[config.mk]
export PLATFORM = asap7
export DESIGN_NAME = muldiv_seq_flat
export DESIGN_NICKNAME = d
export VERILOG_FILES = /design/src/rtl/muldiv_seq_if.sv /design/src/rtl/muldiv_seq.sv /design/src/flat_wrapper.sv
export SDC_FILE = /design/constraint.sdc
export NUM_CORES = 1
export LEC_CHECK = 0
export BUFFER_PORTS_ARGS = -buffer_cell BUFx2_ASAP7_75t_R
export CORE_MARGIN = 1.5
export CORE_UTILIZATION = 35
export CORNER = BC
export DETAILED_ROUTE_END_ITERATION = 10
export PLACE_DENSITY = 0.49
export SLEW_MARGIN = 20
export SYNTH_ARGS = -nofsm -noshare
export SYNTH_HDL_FRONTEND = slang
export SYNTH_SLANG_ARGS = --single-unit
export TNS_END_PERCENT = 100
[constraint.sdc]
# times in ps, capacitances in fF
create_clock -name clk -period 470 [get_ports clk]
set_input_delay 0 -clock clk [delete_from_list [all_inputs] [get_ports clk]]
set_output_delay 0 -clock clk [all_outputs]
set_load 1 [all_outputs]
[src/rtl/muldiv_seq_if.sv]
`default_nettype none
// ============================================================================
// Module   : muldiv_seq_if
// Purpose  : Handshake and data bundle between the execute stage and the
//            sequential multiply/divide unit.
// Signals  : kill                 - abandon the operation in flight
//            in_valid / in_ready  - request handshake (operands op, a, b)
//            out_valid / out_ready- result handshake (result_lo, result_hi)
//            busy                 - unit not idle (stall hint)
// Modports : master (execute side), slave (muldiv_seq side)
// Revision : 1.0 - initial release
// ============================================================================
interface muldiv_seq_if #(
  parameter int RV = 16
);
  logic          kill;
  logic          in_valid;
  logic          in_ready;
  logic [1:0]    op;
  logic [RV-1:0] a;
  logic [RV-1:0] b;
  logic          out_valid;
  logic          out_ready;
  logic [RV-1:0] result_lo;
  logic [RV-1:0] result_hi;
  logic          busy;

  modport master (
    output kill, in_valid, op, a, b, out_ready,
    input  in_ready, out_valid, result_lo, result_hi, busy
  );

  modport slave (
    input  kill, in_valid, op, a, b, out_ready,
    output in_ready, out_valid, result_lo, result_hi, busy
  );
endinterface
`default_nettype wire

[src/rtl/muldiv_seq.sv]
`default_nettype none
// ============================================================================
// Module   : muldiv_seq
// Purpose  : Sequential multiply/divide unit. Shift-add multiplier and
//            restoring divider retiring STEP bits per RUN cycle, MSB first.
//            Returns product hi:lo, or quotient (lo) and remainder (hi).
// Ports    : clk    - clock
//            reset  - synchronous, active-low reset
//            bus    - muldiv_seq_if.slave (kill, in_valid/in_ready, op, a, b,
//                     out_valid/out_ready, result_lo, result_hi, busy)
// Params   : RV   - operand/result width (multiple of STEP)
//            STEP - bits retired per RUN cycle (1, 2 or 4)
// Options  : MULDIV_SIGNED_EN - when defined, op[0] selects signed operation
//            and the FIX state applies the sign correction. When undefined,
//            every operation is unsigned and FIX is a plain pass-through.
// Latency  : accept edge E0, out_valid high after E0+RV/STEP+1;
//            divide by zero: out_valid high after E0+1.
// Revision : 1.0 - initial release
// ============================================================================
module muldiv_seq #(
  parameter int RV   = 16,
  parameter int STEP = 1
) (
  input  wire         clk,
  input  wire         reset,
  muldiv_seq_if.slave bus
);

  localparam int             c_iters    = RV / STEP;
  localparam int             c_cw       = (c_iters > 1) ? $clog2(c_iters) : 1;
  localparam logic [c_cw-1:0] c_cnt_load = c_cw'(c_iters - 1);

  generate
    if ((STEP != 1 && STEP != 2 && STEP != 4) || (RV % STEP) != 0 || RV < 2)
    begin : g_param_check
      $error("muldiv_seq: STEP must be 1, 2 or 4 and divide RV");
    end
  endgenerate

  typedef enum logic [1:0] {
    S_IDLE = 2'd0,
    S_RUN  = 2'd1,
    S_FIX  = 2'd2,
    S_DONE = 2'd3
  } state_t;

  state_t            r_state;
  state_t            w_state_nxt;

  logic              r_is_div;     // latched op[1]
  logic [RV-1:0]     r_a;          // multiplicand magnitude, consumed MSB first
  logic [RV-1:0]     r_b;          // multiplier / divisor magnitude
  // Multiply: full 2RV-bit product accumulator.
  // Divide  : {partial remainder, dividend bits shifting out / quotient in}.
  logic [2*RV-1:0]   r_acc;
  logic [c_cw-1:0]   r_cnt;
  logic [RV-1:0]     r_result_lo;
  logic [RV-1:0]     r_result_hi;
  logic              r_out_valid;

  logic              w_accept;
  logic              w_div_zero;
  logic [RV-1:0]     w_a_mag;
  logic [RV-1:0]     w_b_mag;
  logic [RV-1:0]     w_fix_lo;
  logic [RV-1:0]     w_fix_hi;

  assign w_accept   = bus.in_valid & (r_state == S_IDLE) & ~bus.kill;
  assign w_div_zero = bus.op[1] & (bus.b == {RV{1'b0}});

  // --------------------------------------------------------------------------
  // Sign handling: operand magnitudes at accept, result correction in FIX
  // --------------------------------------------------------------------------
`ifdef MULDIV_SIGNED_EN
  logic w_sa;
  logic w_sb;
  logic r_neg_lo;   // negate quotient, or the whole product
  logic r_neg_hi;   // negate remainder (follows the dividend sign)

  assign w_sa    = bus.op[0] & bus.a[RV-1];
  assign w_sb    = bus.op[0] & bus.b[RV-1];
  assign w_a_mag = w_sa ? ({RV{1'b0}} - bus.a) : bus.a;
  assign w_b_mag = w_sb ? ({RV{1'b0}} - bus.b) : bus.b;

  always_ff @(posedge clk) begin
    if (!reset) begin
      r_neg_lo <= 1'b0;
      r_neg_hi <= 1'b0;
    end else if (w_accept) begin
      r_neg_lo <= w_sa ^ w_sb;
      r_neg_hi <= bus.op[1] ? w_sa : (w_sa ^ w_sb);
    end
  end

  // The product is negated as one 2RV-bit value; quotient and remainder are
  // negated independently. DIV(-2^(RV-1), -1) falls out naturally: the
  // magnitude quotient 2^(RV-1) is not negated and reads back as -2^(RV-1).
  always_comb begin
    w_fix_lo = r_acc[RV-1:0];
    w_fix_hi = r_acc[2*RV-1:RV];
    if (r_is_div) begin
      if (r_neg_lo) w_fix_lo = {RV{1'b0}} - r_acc[RV-1:0];
      if (r_neg_hi) w_fix_hi = {RV{1'b0}} - r_acc[2*RV-1:RV];
    end else if (r_neg_lo) begin
      {w_fix_hi, w_fix_lo} = {(2*RV){1'b0}} - r_acc;
    end
  end
`else
  assign w_a_mag  = bus.a;
  assign w_b_mag  = bus.b;
  assign w_fix_lo = r_acc[RV-1:0];
  assign w_fix_hi = r_acc[2*RV-1:RV];
`endif

  // --------------------------------------------------------------------------
  // RUN datapath
  // --------------------------------------------------------------------------
  logic [STEP-1:0]   w_digit;
  logic [2*RV-1:0]   w_mul_acc;
  logic [RV-1:0]     w_rem;
  logic [RV-1:0]     w_quo;
  logic [RV:0]       w_shift;
  logic [RV+1:0]     w_trial;
  logic [2*RV-1:0]   w_run_acc;

  assign w_digit   = r_a[RV-1 -: STEP];
  assign w_mul_acc = (r_acc << STEP)
                   + ({{RV{1'b0}}, r_b} * {{(2*RV-STEP){1'b0}}, w_digit});

  // STEP chained restoring sub-steps. The dividend MSB is shifted into the
  // partial remainder while the new quotient bit enters at the LSB, so the
  // low half turns from dividend into quotient over the iterations.
  always_comb begin
    w_rem   = r_acc[2*RV-1:RV];
    w_quo   = r_acc[RV-1:0];
    w_shift = '0;
    w_trial = '0;
    for (int i = 0; i < STEP; i++) begin
      w_shift = {w_rem, w_quo[RV-1]};
      w_trial = {1'b0, w_shift} - {2'b00, r_b};
      w_quo   = {w_quo[RV-2:0], ~w_trial[RV+1]};
      // Partial remainder stays below the divisor, so RV bits suffice.
      w_rem   = w_trial[RV+1] ? w_shift[RV-1:0] : w_trial[RV-1:0];
    end
  end

  assign w_run_acc = r_is_div ? {w_rem, w_quo} : w_mul_acc;

  // --------------------------------------------------------------------------
  // Control FSM
  // --------------------------------------------------------------------------
  always_ff @(posedge clk) begin
    if (!reset) begin
      r_state <= S_IDLE;
    end else begin
      r_state <= w_state_nxt;
    end
  end

  always_comb begin
    w_state_nxt = r_state;
    case (r_state)
      S_IDLE: begin
        if (w_accept) begin
          w_state_nxt = w_div_zero ? S_DONE : S_RUN;
        end
      end
      S_RUN: begin
        if (bus.kill) begin
          w_state_nxt = S_IDLE;
        end else if (r_cnt == {c_cw{1'b0}}) begin
          w_state_nxt = S_FIX;
        end
      end
      S_FIX: begin
        w_state_nxt = bus.kill ? S_IDLE : S_DONE;
      end
      S_DONE: begin
        // kill wins over a simultaneous result handshake
        if (bus.kill || (r_out_valid && bus.out_ready)) begin
          w_state_nxt = S_IDLE;
        end
      end
      default: w_state_nxt = S_IDLE;
    endcase
  end

  // --------------------------------------------------------------------------
  // Operand, accumulator and result registers
  // --------------------------------------------------------------------------
  always_ff @(posedge clk) begin
    if (!reset) begin
      r_is_div    <= 1'b0;
      r_a         <= '0;
      r_b         <= '0;
      r_acc       <= '0;
      r_cnt       <= '0;
      r_result_lo <= '0;
      r_result_hi <= '0;
      r_out_valid <= 1'b0;
    end else begin
      case (r_state)
        S_IDLE: begin
          if (w_accept) begin
            r_is_div <= bus.op[1];
            r_a      <= w_a_mag;
            r_b      <= w_b_mag;
            r_cnt    <= c_cnt_load;
            r_acc    <= bus.op[1] ? {{RV{1'b0}}, w_a_mag} : {(2*RV){1'b0}};
            if (w_div_zero) begin
              // Divide by zero bypasses RUN/FIX; the raw dividend is kept
              // as the remainder regardless of signedness.
              r_result_lo <= {RV{1'b1}};
              r_result_hi <= bus.a;
            end
          end
        end
        S_RUN: begin
          r_acc <= w_run_acc;
          r_a   <= r_a << STEP;
          r_cnt <= r_cnt - c_cw'(1);
        end
        S_FIX: begin
          if (!bus.kill) begin
            r_result_lo <= w_fix_lo;
            r_result_hi <= w_fix_hi;
            r_out_valid <= 1'b1;
          end
        end
        S_DONE: begin
          // Entry through the divide-by-zero bypass arrives with out_valid
          // still low; it is raised one edge later.
          if (bus.kill || (r_out_valid && bus.out_ready)) begin
            r_out_valid <= 1'b0;
          end else begin
            r_out_valid <= 1'b1;
          end
        end
        default: r_out_valid <= 1'b0;
      endcase
    end
  end

  assign bus.in_ready  = (r_state == S_IDLE);
  assign bus.busy      = (r_state != S_IDLE);
  assign bus.out_valid = r_out_valid;
  assign bus.result_lo = r_result_lo;
  assign bus.result_hi = r_result_hi;

endmodule
`default_nettype wire

[src/flat_wrapper.sv]
// flat-port wrapper written by rule: the top's interface ports become plain ports
module muldiv_seq_flat 
#(
  parameter int RV   = 16,
  parameter int STEP = 1
)
  (clk, reset, bus_kill, bus_in_valid, bus_op, bus_a, bus_b, bus_out_ready, bus_in_ready, bus_out_valid, bus_result_lo, bus_result_hi, bus_busy);
  muldiv_seq_if #(.RV(RV)) bus_i ();
  input  wire clk;
  input  wire reset;
  input wire logic [$bits(bus_i.kill)-1:0] bus_kill;
  input wire logic [$bits(bus_i.in_valid)-1:0] bus_in_valid;
  input wire logic [$bits(bus_i.op)-1:0] bus_op;
  input wire logic [$bits(bus_i.a)-1:0] bus_a;
  input wire logic [$bits(bus_i.b)-1:0] bus_b;
  input wire logic [$bits(bus_i.out_ready)-1:0] bus_out_ready;
  output wire logic [$bits(bus_i.in_ready)-1:0] bus_in_ready;
  output wire logic [$bits(bus_i.out_valid)-1:0] bus_out_valid;
  output wire logic [$bits(bus_i.result_lo)-1:0] bus_result_lo;
  output wire logic [$bits(bus_i.result_hi)-1:0] bus_result_hi;
  output wire logic [$bits(bus_i.busy)-1:0] bus_busy;
  assign bus_i.kill = bus_kill;
  assign bus_i.in_valid = bus_in_valid;
  assign bus_i.op = bus_op;
  assign bus_i.a = bus_a;
  assign bus_i.b = bus_b;
  assign bus_i.out_ready = bus_out_ready;
  assign bus_in_ready = bus_i.in_ready;
  assign bus_out_valid = bus_i.out_valid;
  assign bus_result_lo = bus_i.result_lo;
  assign bus_result_hi = bus_i.result_hi;
  assign bus_busy = bus_i.busy;
  muldiv_seq #(.RV(RV), .STEP(STEP)) u_core (.clk(clk), .reset(reset), .bus(bus_i));
endmodule
After elaboration in Yosys (flattened, before gate mapping)
Cells that the tools add are included.
- $mul: 1
- mux-type cells: 27
- reductions and logical operators: 14
- $add $sub $neg: 3
- bitwise operators: 5
- equality and inequality tests: 8
- operators by type and width (cell ; number):
    16-bit 2-to-1 mux ; 9
    16-bit one-hot mux with 2 select lines ; 3
    32-bit 2-to-1 mux ; 2
    32-bit one-hot mux with 2 select lines ; 1
    32-bit by 17-bit adder with 32-bit output ; 1
    17-bit by 16-bit subtractor with 18-bit output ; 1
    16-bit by 1-bit multiplier with 17-bit output ; 1
    16-bit logical NOT ; 1
    2-bit 2-to-1 mux ; 6
    2-bit one-hot mux with 4 select lines ; 1
    4-bit one-hot mux with 2 select lines ; 1
    2-bit nonzero test ; 4
    2-bit by 1-bit != test with 1-bit output, second input constant ; 3
    2-bit AND reduction ; 3
    2-bit equality test, second input constant ; 2
    4-bit logical NOT ; 1
    4-bit 2-to-1 mux ; 1
    4-bit AND reduction ; 1
    4-bit by 1-bit subtractor with 4-bit output, second input constant ; 1
    1-bit bitwise AND ; 3
    3-bit by 2-bit != test with 1-bit output, second input constant ; 1
    3-bit AND reduction ; 1
    2-bit by 1-bit equality test with 1-bit output, second input constant ; 1
    2-bit logical NOT ; 1
    6 further kinds ; 8
- logic and storage cells: 67
- input bits: 39
- flip-flop bits (word level): 104
- output and inout port bits: 35

Logic depth before layout (Yosys ltp)
- word-level depth: 5
- depth in mapped cells: 16

Worst setup path before layout
OpenSTA, ideal clock, no wires.
- path type: reg2reg
- start: reg u_core.r_a[15]
- end: reg u_core.r_acc[13]
- clock period less this slack: 384.5 ps
- cell stages (with the launch flop): 17
- library setup time: 10.1 ps
- setup slack: 85.5 ps
- required time: 459.9 ps
- arrival time: 374.4 ps
- cells stage by stage: DFFHQNx1 BUFx3 BUFx4f BUFx3 BUFx2 NOR2x1 FAx1 NOR2x1 MAJx2 AO21x1 OAI21x1 NAND3x1 AO32x1 XOR2x2 AOI211x1 OR3x1 OA211x2
- cells in the longest elaborated chain, start to end: 4
- ends and longest elaborated chain (item ; line ; RTL):
    start: declaration ; muldiv_seq.sv:51 ; logic [RV-1:0] r_a;
    start signal: assignment ; muldiv_seq.sv:206 ; r_a <= w_a_mag;
    start signal: assignment ; muldiv_seq.sv:220 ; r_a <= r_a << STEP;
    16-bit by 1-bit multiplier with 17-bit output ; muldiv_seq.sv:128 ; + ({{RV{1'b0}}, r_b} * {{(2*RV-STEP){1'b0}}, w_digit});
    32-bit by 17-bit adder with 32-bit output ; muldiv_seq.sv:128 ;
    32-bit 2-to-1 mux ; muldiv_seq.sv:147 ; assign w_run_acc = r_is_div ? {w_rem, w_quo} : w_mul_acc;
    32-bit one-hot mux with 2 select lines ; muldiv_seq.sv:202 ; case (r_state)
    end signal: assignment ; muldiv_seq.sv:209 ; r_acc <= bus.op[1] ? {{RV{1'b0}}, w_a_mag} : {(2*RV){1'b0}};
    end signal: assignment ; muldiv_seq.sv:219 ; r_acc <= w_run_acc;
    end: declaration ; muldiv_seq.sv:55 ; logic [2*RV-1:0] r_acc;
No other way between the ends.
A chain may end at the register's enable or synchronous reset.

Worst setup path in the final report
- start: reg u_core.r_a[15]
- end: reg u_core.r_acc[26]
Same word-level chain as after synthesis.

==> results_dict.tcl <==
set metrics [dict create \
    cts_root_buf "BUFx4" \
    num_rows 67 \
    rr_worst_depth 11 \
    ys_ff_latch 104 \
    start_util_pct 35.6 \
    synth_area_leaders "DFFHQNx1 26%, AO21x1 6.2%, OA211x2 5.8%" \
    worst_pin_slew_ps 230 \
    synthesis.nets 1021 \
    ant_nets 0 \
    finalClockSkew_ps 6.26 \
    final_common_cell "BUFx2" \
    dpl_worst_slack_ps 116 \
    fin_setup_tns_ps 0 \
    synth_comb_area_leader "compound AO/OA/AOI/OAI gates" \
    wl_per_cell_microns 2.69 \
    ios 74 \
    fin_crit_ps 359 \
    critPathArrivalTime_ps 403 \
    routed_via_density 7.76 \
    ys_warn_count 1 \
    core-area_sq_um 330 \
    area_growth_pct 11.3 \
    fin_nets 1130 \
    pwr-share-seq_pct 45.4 \
    p_leak_nw 86.5 \
    gp_congestion 0.572 \
    drt_pass1_iterations 4 \
    synth-adder-area-share_pct 2.36 \
    clkTransAtPathRegs_ps 28 \
    synth_area_per_cell_sq_um 0.120 \
    p_per_area_mw_per_mm2 6410 \
    synth_area_sq_um 117 \
    cp-end-kind "flop" \
    slew_headroom_pct 28.2 \
    grt.total_usage_pct 8.57 \
    min-delay-start "reset" \
    period_share_pct 76.4 \
    synthXorXnorAreaFrac_pct 8.44 \
    min_to "u_core.r_state[0]" \
    layout_setup_ws_ps 111 \
    fp.dieArea_sq_um 454 \
    cts_tree "done" \
    swShare_pct 33.0 \
    clock_power_share_pct 27.8 \
    cp_max_fo 42 \
    grt_pass1_vias 8644 \
    pwr-share-comb_pct 26.8 \
    holdCritPathClass "primary input to flop" \
    synth_top_area_cell "DFFHQNx1" \
    syn_inst 980 \
    finalSetupViolCount 0 \
    max_cap_viol_count 0 \
    netlist.area_leader.share_pct 25.8 \
    routed_wl_microns 3300 \
    required_ps 514 \
    crit_type "flop to flop" \
    max_freq_mhz 2780 \
    grt_max_degree 68 \
    yosysUniqueCellTypes 45 \
    portBuffers 72 \
    drt_iter0_drc 225 \
    drcViolationCount 0 \
    r2r_end "u_core.r_acc[26]" \
    clock_path_buffers 2 \
    whs_path_depth 2 \
    ir_drop_mv 2.85 \
    grt_pass1_wl_microns 4890 \
    critPathLaunchType "flop" \
    synth-simple-area-share_pct 25.8 \
    ys.flop_type "DFFHQNx1" \
    dp_hpwl_microns 2350 \
    slew_viol_final 0 \
    worstSkewPairLatency_ps 55 \
    rsz0062_at_grt "no" \
    synth_compound_area_share_pct 28.2 \
    hold_viol_final 0 \
    die-height_microns 21.3 \
    numClockSinks 104 \
    yosysSeqAreaShare_pct 25.8 \
    synth-async-reset-ratio_pct 0 \
    ff2ff_setup_slack_ps 111 \
    grt_overflow_total 0 \
    cts.htree.levels 3 \
    post_cts_resized 0 \
    diodes 0 \
    status "finished clean" \
    vias 9532 \
    mostFrequentLayoutCells "174 x BUFx2, 104 x DFFHQNx1, 88 x INVx1" \
    die_w_microns 21.3 \
    p_sw_w 0.000277 \
    cts_inserted_buffers 9 \
    p_int_w 0.000561 \
    drive_gt1_share_pct 43.4 \
    timing.rr.start "u_core.r_a[15]" \
]
-- per-layer routing --
layer / up-vias / global-route usage (%) / routed length, microns
M6: 0 / 0 / 0
M2: 5377 / 19.8 / 1360
M3: 454 / 18.4 / 1680
M5: 0 / 1.70 / 69
M1: 3633 / - / -
M4: 68 / 1.41 / 186
M7: - / 0 / 0
-- worst max-delay path by stage --
stage              startpoint          endpoint  depth (start not counted)
2_1_floorplan  u_core.r_a[15]  u_core.r_acc[13]                         16
3_3_place_gp   u_core.r_a[15]  u_core.r_acc[27]                         11
3_5_place_dp   u_core.r_a[15]  u_core.r_acc[27]                         11
4_1_cts        u_core.r_a[15]  u_core.r_acc[27]                         11
5_1_grt        u_core.r_a[15]  u_core.r_acc[26]                         11
6_report       u_core.r_a[15]  u_core.r_acc[26]                         11
-- cell usage after synthesis, types with 6 or more instances --
master	count
DFFHQNx1	104
INVx1	88
AO21x1	83
AND2x2	69
NAND2x1	69
BUFx2	64
AND3x1	61
OA211x2	58
OR2x2	39
OR3x1	39
XNOR2x2	39
NOR2x1	31
AO32x1	28
OA21x2	23
AO221x1	22
MAJx2	18
OAI21x1	13
OAI22x1	13
XOR2x2	13
AO22x1	10
OR4x1	9
BUFx3	8
XNOR2x1	8
AOI21x1	7
BUFx6f	7
AOI211x1	6
AOI221x1	6
OR5x1	6
-- layout make-up --
type | count | area [sq um]
clock inverter | 6 | 1.36
fill | 1771 | 200
inverter | 94 | 4.23
tap | 134 | 3.91
multi-input combinational | 699 | 76.0
clock buffer | 10 | 1.36
timing repair buffer | 181 | 13.4
sequential | 104 | 30.3
-- through the flow --
stage	util (%)	area, sq um	std cells	hold WS [ps]	power (W)
5_1_grt	39.6	131	1228	2.33	0.000861
3_3_place_gp	36.5	120	1110	23.9	0.000597
4_1_cts	39.6	131	1228	0.523	0.000842
6_report	39.6	131	1228	3.58	0.000838
3_5_place_dp	36.5	120	1110	23.9	0.000597
2_1_floorplan	-	117	980	11.1	0.000573
-- power groups by stage --
stage | logic (W) | clock network (W) | registers, W
floorplan | 0.000198 | 0 | 0.000375
finish | 0.000225 | 0.000233 | 0.000380
detailed placement | 0.000204 | 0 | 0.000393
global route | 0.000234 | 0.000245 | 0.000382
CTS | 0.000224 | 0.000238 | 0.000380
global placement | 0.000204 | 0 | 0.000393
-- cell families (layout without fill, tap and decap cells) --
family,Yosys count,count (layout)
AO/OA/AOI/OAI,282,282
XOR/XNOR,61,61
adder cells (fa/ha/maj),20,20
buffers and inverters,177,291
flip-flops,104,104
AND/OR/NAND/NOR,336,336
-- sequential cells by signal, summed over array words and instances (netlist names) --
signal and cells:
u_core.r_cnt 4, u_core.bus.out_valid 1, u_core.bus.result_hi 16, u_core.r_acc 32, u_core.r_state 2, u_core.r_a 16, u_core.r_is_div 1, u_core.bus.result_lo 16
u_core.r_b 16
-- worst max-delay path, stage by stage, from the launching register on --
cell      delay (ps)
DFFHQNx1          56
BUFx6f            30
NOR2x1            28
NAND2x1           18
AO221x1           27
AO22x1            24
AOI211x1          15
OA31x2            26
OAI21x1           35
OA31x2            33
XNOR2x2           21
AO32x1            17
-- repair_timing --
action                                 in CTS  in global routing
hold buffers                              102                  0
endpoints found under the hold margin      69                  0
setup buffers                               0                  0
(Power assumes the default switching activity.)
